==> src/rtl/ntt_pkg.sv <==
// ntt_pkg
// Shared constants, types and helpers for the NTT butterfly datapath
// (Barrett reducer, butterfly add/sub stage, twiddle ROM).
//   NTT_N / NTT_Q        : default residue width and modulus
//   NTT_W_Q/NTT_W_R/NTT_W_T : quotient (N+1), remainder (N+2), product (2N+2) widths
//   barrett_state_t      : Barrett reducer FSM states
//   barrett_mu()         : floor(2^(2N) / Q)
package ntt_pkg;

    localparam int NTT_N   = 14;
    localparam int NTT_Q   = 12289;
    localparam int NTT_W_Q = NTT_N + 1;
    localparam int NTT_W_R = NTT_N + 2;
    localparam int NTT_W_T = 2 * NTT_N + 2;

    typedef enum logic [2:0] {
        ST_IDLE = 3'd0,
        ST_MULQ = 3'd1,
        ST_MULR = 3'd2,
        ST_SUB  = 3'd3,
        ST_COR1 = 3'd4,
        ST_COR2 = 3'd5
    } barrett_state_t;

    function automatic longint barrett_mu(input int n, input int q);
        longint num;
        num = longint'(1) << (2 * n);
        return num / longint'(q);
    endfunction

endpackage

==> src/rtl/cond_sub_q.sv <==
// cond_sub_q
// Combinational conditional subtract: y = (r >= Q) ? r - Q : r.
//   r : input  [W-1:0]  partially reduced remainder
//   y : output [W-1:0]  remainder after at most one subtraction of Q
module cond_sub_q #(
    parameter int W = 16,
    parameter int Q = 12289
) (
    input  logic [W-1:0] r,
    output logic [W-1:0] y
);

    localparam logic [W-1:0] Q_W = W'(Q);

    assign y = (r >= Q_W) ? (r - Q_W) : r;

endmodule

==> src/rtl/barrett_reduce.sv <==
// barrett_reduce
// Multi-cycle Barrett reducer: captures a 2N-bit product on start and
// returns x mod Q after a fixed 5-clock latency with a one-cycle done pulse.
//   clk       : input        rising-edge clock
//   n_reset   : input        asynchronous active-low reset
//   start     : input        load request (upstream multiplier done)
//   x         : input  [2N]  unsigned product, expected < Q*Q
//   result    : output [N]   residue, held until the next completion
//   done      : output       one-cycle completion pulse
//   busy      : output       reduction in flight
//   range_err : output       sticky x >= Q*Q flag, only with BARRETT_RANGE_CHECK_EN
// Optional feature macro: BARRETT_RANGE_CHECK_EN
//
// state | meaning
// ------+---------------------------------------------------------------
// IDLE  | waiting for start; done cycle of the previous op lands here
// MULQ  | q = ((x >> (N-1)) * MU) >> (N+1)
// MULR  | qm = q * Q, kept to N+2 bits
// SUB   | r = x - qm mod 2^(N+2), r < 3Q
// COR1  | first conditional subtract of Q
// COR2  | second conditional subtract, load result, pulse done
module barrett_reduce
    import ntt_pkg::*;
#(
    parameter int N = NTT_N,
    parameter int Q = NTT_Q
) (
    input  logic           clk,
    input  logic           n_reset,
    input  logic           start,
    input  logic [2*N-1:0] x,
    output logic [N-1:0]   result,
    output logic           done,
    output logic           busy
`ifdef BARRETT_RANGE_CHECK_EN
    ,
    output logic           range_err
`endif
);

    localparam logic [N:0]   MU_W = (N + 1)'(barrett_mu(N, Q));
    localparam logic [N+1:0] Q_R  = (N + 2)'(Q);

    barrett_state_t state;

    logic [2*N-1:0] x_reg;
    logic [N:0]     q;
    logic [N+1:0]   qm;
    logic [N+1:0]   r;

    logic [N:0]     x_hi;
    logic [2*N+1:0] t;
    logic [N:0]     q_next;
    logic [N+1:0]   qm_next;
    logic [N+1:0]   r_corr;

    assign x_hi    = (N + 1)'(x_reg >> (N - 1));
    assign t       = {{(N + 1){1'b0}}, x_hi} * {{(N + 1){1'b0}}, MU_W};
    assign q_next  = (N + 1)'(t >> (N + 1));
    // Only the low N+2 bits of q*Q matter: the true remainder is < 3Q < 2^(N+2).
    assign qm_next = {1'b0, q} * Q_R;

    // Shared between COR1 and COR2.
    cond_sub_q #(
        .W (N + 2),
        .Q (Q)
    ) u_cond_sub (
        .r (r),
        .y (r_corr)
    );

`ifdef BARRETT_RANGE_CHECK_EN
    localparam logic [2*N-1:0] QQ = (2 * N)'(longint'(Q) * longint'(Q));
`endif

    always_ff @(posedge clk or negedge n_reset) begin
        if (!n_reset) begin
            state  <= ST_IDLE;
            x_reg  <= '0;
            q      <= '0;
            qm     <= '0;
            r      <= '0;
            result <= '0;
            done   <= 1'b0;
            busy   <= 1'b0;
`ifdef BARRETT_RANGE_CHECK_EN
            range_err <= 1'b0;
`endif
        end else begin
            done <= 1'b0;
            case (state)
                ST_IDLE: begin
                    if (start) begin
                        x_reg <= x;
                        busy  <= 1'b1;
                        state <= ST_MULQ;
`ifdef BARRETT_RANGE_CHECK_EN
                        if (x >= QQ) begin
                            range_err <= 1'b1;
                        end
`endif
                    end
                end
                ST_MULQ: begin
                    q     <= q_next;
                    state <= ST_MULR;
                end
                ST_MULR: begin
                    qm    <= qm_next;
                    state <= ST_SUB;
                end
                ST_SUB: begin
                    r     <= x_reg[N+1:0] - qm;
                    state <= ST_COR1;
                end
                ST_COR1: begin
                    r     <= r_corr;
                    state <= ST_COR2;
                end
                ST_COR2: begin
                    result <= N'(r_corr);
                    done   <= 1'b1;
                    busy   <= 1'b0;
                    state  <= ST_IDLE;
                end
                default: begin
                    busy  <= 1'b0;
                    state <= ST_IDLE;
                end
            endcase
        end
    end

endmodule

==> config.mk <==
export PLATFORM = asap7
export DESIGN_NAME = barrett_reduce
export DESIGN_NICKNAME = d
export VERILOG_FILES = /design/src/rtl/ntt_pkg.sv /design/src/rtl/cond_sub_q.sv /design/src/rtl/barrett_reduce.sv
export SDC_FILE = /design/constraint.sdc
export NUM_CORES = 1
export LEC_CHECK = 0
export ABC_AREA = 1
export BUFFER_PORTS_ARGS = -buffer_cell BUFx4_ASAP7_75t_R
export CAP_MARGIN = 0
export CORE_ASPECT_RATIO = 1.1
export CORE_MARGIN = 1.5
export CORE_UTILIZATION = 50
export CORNER = BC
export DETAILED_ROUTE_END_ITERATION = 8
export PLACE_DENSITY = 0.69
export SLEW_MARGIN = 10
export SYNTH_ARGS = -nofsm -noshare
export SYNTH_HDL_FRONTEND = slang
export SYNTH_SLANG_ARGS = --single-unit
==> constraint.sdc <==
# times in ps, capacitances in fF
create_clock -name clk -period 1447 [get_ports clk]
set_clock_uncertainty 10 [all_clocks]
set_input_delay 434.1 -clock clk [delete_from_list [all_inputs] [get_ports clk]]
set_output_delay 434.1 -clock clk [all_outputs]
set_load 5 [all_outputs]
==> run_results.csv, run 1 <==
group,metric,value,unit
clocking,cts-resized-gates,0,
synthesis,synth_area_leaders,"DFFASRHQNx1 26%, XOR2x2 13%, FAx1 9.9%",
clocking,ctsLongestPathBuffers,2,
grt,grt_max_degree,95,
grt,grt_first_pass_wirelength,3747,µm
drt,drt-initial-drc-count,150,
drt,m4_length,140,µm
final_layout,regArea,35.63,µm²
placement,portBuffers,46,
sta,max_freq,1.707,GHz
sta,setup_violations,0,
synthesis,yosys_warnings,1,
synthesis,syn_area,136.5,µm²
sta,rsz0062_at_grt,"no",
synthesis,synth_cell_types,39,
synthesis,yosys.area.top_type_share,26.10,%
sta,hold_viol,0,
grt,gr-total-overflow,0,
final_layout,fin_nets,1309,
synthesis,syn_inst,1096,
worst_setup_path,r2r_end,"q[10]",
clocking,cts-root-buf,"BUFx4",
synthesis,ys_seq_area_share,26.10,%
worst_setup_path,startpoint,"x_reg[17]",
grt,grt_pass1_vias,8280,
clocking,clk_latency,53,ps
drt,via_count,8354,
drt,first_pass_iters,4,
placement,dpl.hpwl,1837,µm
floorplan,initial_core_util,51.07,%
job,cap_violations,0,
clocking,clk_pin_slew,23,ps
drt,wl_m2,768,µm
floorplan,die_area,381.3,µm²
sta,fin_crit,585.8,ps
clocking,hold_buffers,0,
sta,setup_slack,861.2,ps
sta,slew_viol_final,0,
placement,pre_cts_ws,832.2,ps
worst_setup_path,crit_arrival,613,ps
final_layout,antenna_cells,0,
worst_setup_path,reg2regPathDepth,17,
grt,grt_use_total,7.384,%
worst_setup_path,critical-path-max-stage-delay,91,ps
sta,fin_tns_setup,0,ps
sta,slew_headroom,30.97,%
sta,fin_crit_sh,40.49,%
clocking,cts_setup_buffers,0,
final_layout,drive_gt1_share,25.88,%
drt,route.antenna.remaining_nets,0,
placement,place_congestion,0.5477,
drt,detail_route.vias_per_cell,6.220,
synthesis,ys_ff_latch,94,
floorplan,rows,63,
drt,routed_wirelength,2200,µm
clocking,cts.sinks,94,
floorplan,fp.dieW,18.75,µm
worst_setup_path,crit_family,"adder cells",
run_status,outcome,"finished clean",
worst_setup_path,path_buf_inv,2,
worst_setup_path,crit_chain,"XOR2x2, FAx1, INVx1, FAx1, FAx1, FAx1, XOR2x2, XOR2x2, AND2x2, AND3x1, INVx1, OA21x2, OAI21x1, AOI21x1, OA21x2, XOR2x2, AO21x1",
worst_setup_path,end_kind,"flip-flop",
worst_setup_path,path_depth,17,
clocking,htree_levels,3,
synthesis,synth.avg_cell_area,0.1246,µm²
worst_setup_path,setup.worst_path.start_class,"flip-flop",
clocking,cts_tree,"done",
drt,drcViolationCount,0,
sta,tightest_slew,220.9,ps
worst_setup_path,crit_required,1474,ps
final_layout,area_growth,8.554,%
min_path,min_path_type,"flip-flop to flip-flop",
final_layout,multi_input_area,88.92,µm²
worst_setup_path,reg2reg_slack,861,ps
synthesis,yosysTopAreaCell,"DFFASRHQNx1",
worst_setup_path,endpoint,"q[10]",
floorplan,core,267.3,µm²
worst_setup_path,r2r-start,"x_reg[17]",
drt,dr_wl_m3,1238,µm
synthesis,synth_ff_type,"DFFASRHQNx1",
final_layout,fillers,1450,
worst_setup_path,worst-setup-path-type,"flip-flop to flip-flop",
worst_setup_path,cp_max_fo,13,
clocking,cts_inserted_buffers,9,
drt,wl_per_cell,1.638,µm
final_layout,final_common_cell,"INVx1",
floorplan,ioPinCount,47,
final_layout,final_cell_mix,"204 x INVx1, 138 x NOR2x1, 115 x AO21x1",
final_layout,largest_reg_flops,28,
synthesis,async_flop_share,100.0,%
worst_setup_path,cpMaxStageDelayCell,"DFFASRHQNx1",
floorplan,die_height,20.33,µm
## worst min-delay path by stage
stage                from  endpoint  slack (ps)  cells after the start
floorplan           q[13]     q[13]          27                      1
global placement    q[13]     q[13]          34                      1
detailed placement  q[13]     q[13]          34                      1
CTS                 q[13]     q[13]          35                      1
global route        q[13]     q[13]          35                      1
finish              q[13]     q[13]          33                      1
## Yosys cell counts (4+ instances only)
master / n
INVx1: 204
NOR2x1: 138
AO21x1: 115
XOR2x2: 114
DFFASRHQNx1: 94
FAx1: 66
AND2x2: 64
NAND2x1: 62
AND3x1: 34
OAI21x1: 33
BUFx2: 29
OA21x2: 27
AOI21x1: 22
XNOR2x2: 21
OR2x2: 10
XOR2x1: 8
AO32x1: 7
AO22x1: 6
AOI22x1: 5
MAJx2: 4
NOR3x1: 4
## logic make-up after synthesis
logic type	Yosys count	share of synthesized area [%]
other cells	1	0.03204
fa+ha+maj	70	10.25
xor+xnor	143	16.89
flops	94	26.10
buf+inv	241	8.737
compound gates	222	16.52
simple gates	325	21.47
## final cells by class
class	count	share of cell area (%)
clock buffer	10	0.6690
clock inverter	6	0.7084
inverter	207	6.149
multi-input combinational	760	60.01
sequential	94	24.05
tap	126	2.479
tie	94	2.775
timing repair buffer	46	3.168
## metrics by stage
| stage | util, % | hold slack, ps | area [µm²] | std cells |
|---|---|---|---|---|
| floorplan | - | 26.89 | 140.6 | 1189 |
| global placement | 54.68 | 34.38 | 146.2 | 1327 |
| detailed placement | 54.68 | 34.10 | 146.2 | 1327 |
| CTS | 55.44 | 34.54 | 148.2 | 1343 |
| global route | 55.44 | 35.27 | 148.2 | 1343 |
| finish | 55.44 | 32.98 | 148.2 | 1343 |
## routing by layer
layer / vias to the layer above / share of wire, % / global-route usage, %
M4: 37 / 6.4 / 1.163
M5: 0 / 2.3 / 1.679
M3: 276 / 56 / 17.28
M2: 4683 / 35 / 15.31
M6: 0 / 0 / 0
M1: 3358 / - / -
M7: - / 0 / 0
Power of run 1 is not shown: default switching activity piles up to over one toggle a cycle in this logic, so the estimate is an artifact.
==> run 2: changes to the inputs <==
--- a/config.mk
+++ b/config.mk
@@ -13,7 +13,7 @@
 export CORE_UTILIZATION = 50
 export CORNER = BC
 export DETAILED_ROUTE_END_ITERATION = 8
-export PLACE_DENSITY = 0.69
+export PLACE_DENSITY = 0.72
 export SLEW_MARGIN = 10
 export SYNTH_ARGS = -nofsm -noshare
 export SYNTH_HDL_FRONTEND = slang
==> constraint.sdc (replaced) <==
# times in ps, capacitances in fF
create_clock -name clk -period 496 [get_ports clk]
set_clock_uncertainty 10 [all_clocks]
set_input_delay 148.8 -clock clk [delete_from_list [all_inputs] [get_ports clk]]
set_output_delay 148.8 -clock clk [all_outputs]
set_load 5 [all_outputs]
==> run_results.csv, run 2 (same netlist as run 1, synthesis figures left out) <==
group,metric,value,unit
run_status,outcome,"finished with violations",
run_status,violations,"negative setup slack",
drt,routed_wirelength,2331,µm
floorplan,rows,63,
final_layout,fin_nets,1407,
sta,tightest_slew,204.4,ps
grt,use_m2,15.71,%
grt,gr-total-overflow,0,
grt,m4_usage,1.369,%
final_layout,antenna_cells,0,
placement,portBuffers,46,
worst_setup_path,cp_max_fo,4,
drt,first_pass_iters,4,
final_layout,largest_reg_flops,28,
floorplan,fp.dieW,18.75,µm
sta,fin_crit_sh,103.9,%
drt,drcViolationCount,0,
clocking,hold_buffers,0,
final_layout,drive_gt1_share,32.19,%
sta,rsz0062_at_grt,"yes",
grt,grt_pass1_vias,8592,
worst_setup_path,end_kind,"flip-flop",
clocking,clk_pin_slew,23,ps
final_layout,area_growth,15.52,%
placement,pre_cts_ws,-24.20,ps
drt,drt-initial-drc-count,143,
grt,grt_first_pass_wirelength,3869,µm
floorplan,ioPinCount,47,
sta,fin_crit,515.5,ps
grt,busiest_layer,"M3",
worst_setup_path,reg2regPathDepth,18,
clocking,cts_tree,"done",
sta,holdWs,30.20,ps
floorplan,die_height,20.33,µm
final_layout,stdcell_area,157.7,µm²
worst_setup_path,setup.worst_path.start_class,"flip-flop",
sta,slew_viol_final,0,
final_layout,fillers,1423,
min_path,min_path_type,"flip-flop to flip-flop",
clocking,cts-root-buf,"BUFx4",
clocking,ctsLongestPathBuffers,2,
sta,slew_headroom,36.13,%
clocking,cts_inserted_buffers,9,
sta,setup_violations,13,
drt,wl_per_cell,1.619,µm
grt,grt_max_degree,95,
job,cap_violations,0,
drt,route.antenna.remaining_nets,0,
sta,max_freq,1.940,GHz
final_layout,final_common_cell,"INVx1",
placement,place_congestion,0.5515,
placement,dpl.hpwl,2009,µm
sta,hold_viol,0,
worst_setup_path,worst-setup-path-type,"flip-flop to flip-flop",
drt,detail_route.vias_per_cell,6.140,
grt,m3_usage,18.36,%
floorplan,core,267.3,µm²
clocking,clk_latency,51,ps
final_layout,final_cell_mix,"200 x INVx1, 134 x NOR2x1, 115 x AO21x1",
worst_setup_path,crit_required,523,ps
clocking,cts.sinks,94,
sta,setup_slack,-19.50,ps
drt,via_count,8841,
min_path,hold_depth,1,
grt,grt_use_total,7.673,%
placement,place_area,154.7,µm²
floorplan,die_area,381.3,µm²
worst_setup_path,crit_arrival,543,ps
worst_setup_path,reg2reg_slack,-20,ps
floorplan,initial_core_util,51.07,%
clocking,htree_levels,3,
[run 2: cell count changes in the layout (fill, tap and decap cells not counted), moves of 2 or more]
| cell | previous run | this run |
|---|---|---|
| BUFx3 | 0 | 92 |
| INVx2 | 2 | 6 |
| INVx1 | 204 | 200 |
| AND3x1 | 33 | 30 |
| NOR2x2 | 3 | 7 |
| BUFx6f | 0 | 6 |
| NOR2x1 | 138 | 134 |
| AND2x4 | 0 | 4 |
| AND3x4 | 0 | 2 |
| INVx4 | 0 | 2 |
| AND2x2 | 64 | 60 |
[run 2: final timing paths]
| path | startpoint | to |
|---|---|---|
| worst max-delay path | x_reg[16] | q[10] |
| worst min-delay path | q[13] | q[13] |
| worst max register to register | x_reg[16] | q[10] |
| worst min register to register | q[13] | q[13] |
| max in group asynchronous | n_reset | x_reg[25] |
| min in group asynchronous | n_reset | result[2] |
[run 2: what timing repair did]
action / CTS / global route
pin swaps: 20 / 8
setup buffers: 7 / 2
gates cloned: 0 / 0
resized for setup: 5 / 1
endpoints found under the setup margin: 14 / 15
[run 2: layout make-up]
type | instances | area, µm² | share of cell area (%)
clock buffers | 10 | 1.152 | 0.7304
flip-flops and latches | 94 | 35.63 | 22.60
inverters | 207 | 9.171 | 5.815
repair buffers | 144 | 13.62 | 8.635
tie cells | 94 | 4.112 | 2.607
clock inverters | 5 | 0.6998 | 0.4438
multi-input cells | 760 | 89.64 | 56.84
well taps | 126 | 3.674 | 2.330
[run 2: layer usage]
layer / wire, µm / vias to the layer above
M7: 0 / -
M6: 0 / 0
M5: 46 / 0
M4: 136 / 33
M3: 1351 / 304
M2: 796 / 4956
M1: - / 3548
[run 2: critical path, stage by stage (launching register included)]
cell and delay [ps]:
DFFASRHQNx1 57, XOR2x2 34, FAx1 30, INVx1 16
FAx1 47, FAx1 54, FAx1 46, BUFx3 20
XOR2x2 25, XOR2x2 26, AND2x2 16, AND3x1 21
INVx1 9, OA21x2 18, OAI21x1 10, AOI21x1 11
OA21x2 15, XOR2x2 23, AO21x1 12
[run 2: through the flow]
stage | std cells | setup TNS [ps] | utilization, %
floorplan | 1189 | -122.3 | -
global placement | 1416 | -88.64 | 57.89
detailed placement | 1416 | -175.9 | 57.89
CTS | 1438 | -132.0 | 58.93
global route | 1440 | -411.8 | 59.00
finish | 1440 | -141.1 | 59.00
Power of run 2 is left out for the same reason.
==> run 3: changes to the inputs <==
--- a/config.mk
+++ b/config.mk
@@ -10,10 +10,10 @@
 export CAP_MARGIN = 0
 export CORE_ASPECT_RATIO = 1.1
 export CORE_MARGIN = 1.5
-export CORE_UTILIZATION = 50
+export CORE_UTILIZATION = 60
 export CORNER = BC
 export DETAILED_ROUTE_END_ITERATION = 8
-export PLACE_DENSITY = 0.72
+export PLACE_DENSITY = 0.8
 export SLEW_MARGIN = 10
 export SYNTH_ARGS = -nofsm -noshare
 export SYNTH_HDL_FRONTEND = slang
==> constraint.sdc (replaced) <==
# times in ps, capacitances in fF
create_clock -name clk -period 620 [get_ports clk]
set_clock_uncertainty 10 [all_clocks]
set_input_delay 186 -clock clk [delete_from_list [all_inputs] [get_ports clk]]
set_output_delay 186 -clock clk [all_outputs]
set_load 5 [all_outputs]
==> run_results.csv, run 3 (same netlist as run 1, synthesis figures left out) <==
group,metric,value,unit
sta,fin_crit_sh,90.79,%
worst_setup_path,end_kind,"flip-flop",
drt,wl_per_cell,1.659,µm
floorplan,die_area,327.1,µm²
final_layout,fin_nets,1315,
clocking,cts.sinks,94,
final_layout,area_growth,8.554,%
drt,route.antenna.remaining_nets,0,
floorplan,die_height,18.82,µm
worst_setup_path,setup.worst_path.start_class,"flip-flop",
min_path,min_path_type,"flip-flop to flip-flop",
worst_setup_path,worst-setup-path-type,"flip-flop to flip-flop",
drt,wl_m2,755,µm
final_layout,stdcell_area,148.2,µm²
worst_setup_path,crit_required,647,ps
drt,via_count,8503,
job,cap_violations,0,
worst_setup_path,r2r_end,"q[10]",
drt,m4_length,143,µm
floorplan,rows,58,
drt,topRoutingLayerUsed,"M5",
grt,grt_max_degree,95,
floorplan,ioPinCount,47,
sta,hold_viol,0,
drt,first_pass_iters,4,
sta,setup_violations,0,
placement,dpl.hpwl,1870,µm
drt,routed_wirelength,2222,µm
clocking,cts-resized-gates,0,
sta,slew_viol_final,0,
clocking,hold_buffers,0,
drt,drt-initial-drc-count,161,
sta,fin_crit,562.9,ps
sta,tightest_slew,208.8,ps
floorplan,core,224.9,µm²
sta,fin_tns_setup,0,ps
clocking,cts_setup_buffers,0,
sta,max_freq,1.777,GHz
worst_setup_path,startpoint,"x_reg[16]",
sta,rsz0062_at_grt,"no",
drt,drcViolationCount,0,
clocking,clk_latency,51,ps
grt,gr-total-overflow,0,
placement,portBuffers,46,
sta,setup_slack,57.10,ps
grt,grt_first_pass_wirelength,3776,µm
worst_setup_path,reg2regPathDepth,17,
grt,grt_pass1_vias,8287,
clocking,cts-root-buf,"BUFx4",
placement,place_congestion,0.5685,
run_status,outcome,"finished clean",
floorplan,initial_core_util,60.69,%
worst_setup_path,reg2reg_slack,57,ps
final_layout,drive_gt1_share,26.25,%
final_layout,final_common_cell,"INVx1",
worst_setup_path,cp_max_fo,9,
drt,dr_wl_m3,1274,µm
worst_setup_path,endpoint,"q[10]",
worst_setup_path,crit_arrival,590,ps
final_layout,fillers,1198,
floorplan,fp.dieW,17.38,µm
final_layout,largest_reg_flops,28,
final_layout,antenna_cells,0,
clocking,cts_inserted_buffers,9,
placement,pre_cts_ws,60.45,ps
clocking,cts_tree,"done",
clocking,htree_levels,3,
grt,grt_use_total,8.575,%
sta,slew_headroom,34.76,%
placement,place_area,146.4,µm²
clocking,ctsLongestPathBuffers,2,
final_layout,final_cell_mix,"204 x INVx1, 138 x NOR2x1, 115 x AO21x1",
clocking,clk_pin_slew,26,ps
drt,detail_route.vias_per_cell,6.350,
worst_setup_path,r2r-start,"x_reg[16]",
-- run 3: changes by cell type in the layout (fill, tap and decap cells not counted), sizes merged --
cell     delta
CKINVDC     -1
BUF        -89
INV         -1
-- run 3: worst max-delay path, stage by stage, from the launching register on --
cell         delay (ps)
DFFASRHQNx1          74
XOR2x2               40
FAx1                 35
INVx1                17
FAx1                 52
FAx1                 57
FAx1                 57
XOR2x2               35
XOR2x2               26
AND2x2               18
AND3x1               23
INVx1                11
OA21x2               19
OAI21x1              10
AOI21x1              10
OA21x2               15
XOR2x2               23
AO21x1               13
-- run 3: per-layer routing --
layer / vias up / track usage (%)
M1: 3369 / -
M2: 4774 / 17.56
M3: 321 / 20.12
M4: 39 / 1.633
M5: 0 / 1.814
M6: 0 / 0
M7: - / 0
-- run 3: how the worst min path moves through the flow --
| stage | slack (ps) | depth (start not counted) | end | startpoint |
|---|---|---|---|---|
| 5_1_grt | 31 | 1 | q[13] | q[13] |
| 6_report | 29 | 1 | q[13] | q[13] |
| 3_5_place_dp | 28 | 1 | q[13] | q[13] |
| 2_1_floorplan | 27 | 1 | q[13] | q[13] |
| 4_1_cts | 29 | 1 | q[13] | q[13] |
| 3_3_place_gp | 28 | 1 | q[13] | q[13] |
-- run 3: cell type report --
class	count	area (µm²)	area share [%]
Clock buffer	13	1.531	1.033
Clock inverter	3	0.2770	0.1869
Inverter	207	9.113	6.149
Multi-Input combinational cell	760	88.92	60.01
Sequential cell	94	35.63	24.05
Tap cell	116	3.383	2.283
Tie cell	94	4.112	2.775
Timing Repair Buffer	52	5.220	3.522
-- run 3: per-stage QoR --
| step | hold slack, ps | std cells | utilization, % |
|---|---|---|---|
| after floorplan | 26.89 | 1189 | - |
| after global placement | 28.17 | 1323 | 65.08 |
| after detailed placement | 28.38 | 1323 | 65.08 |
| after CTS | 29.31 | 1339 | 65.88 |
| after global routing | 30.77 | 1339 | 65.88 |
| final | 29.42 | 1339 | 65.88 |
Power of run 3 is left out for the same reason.
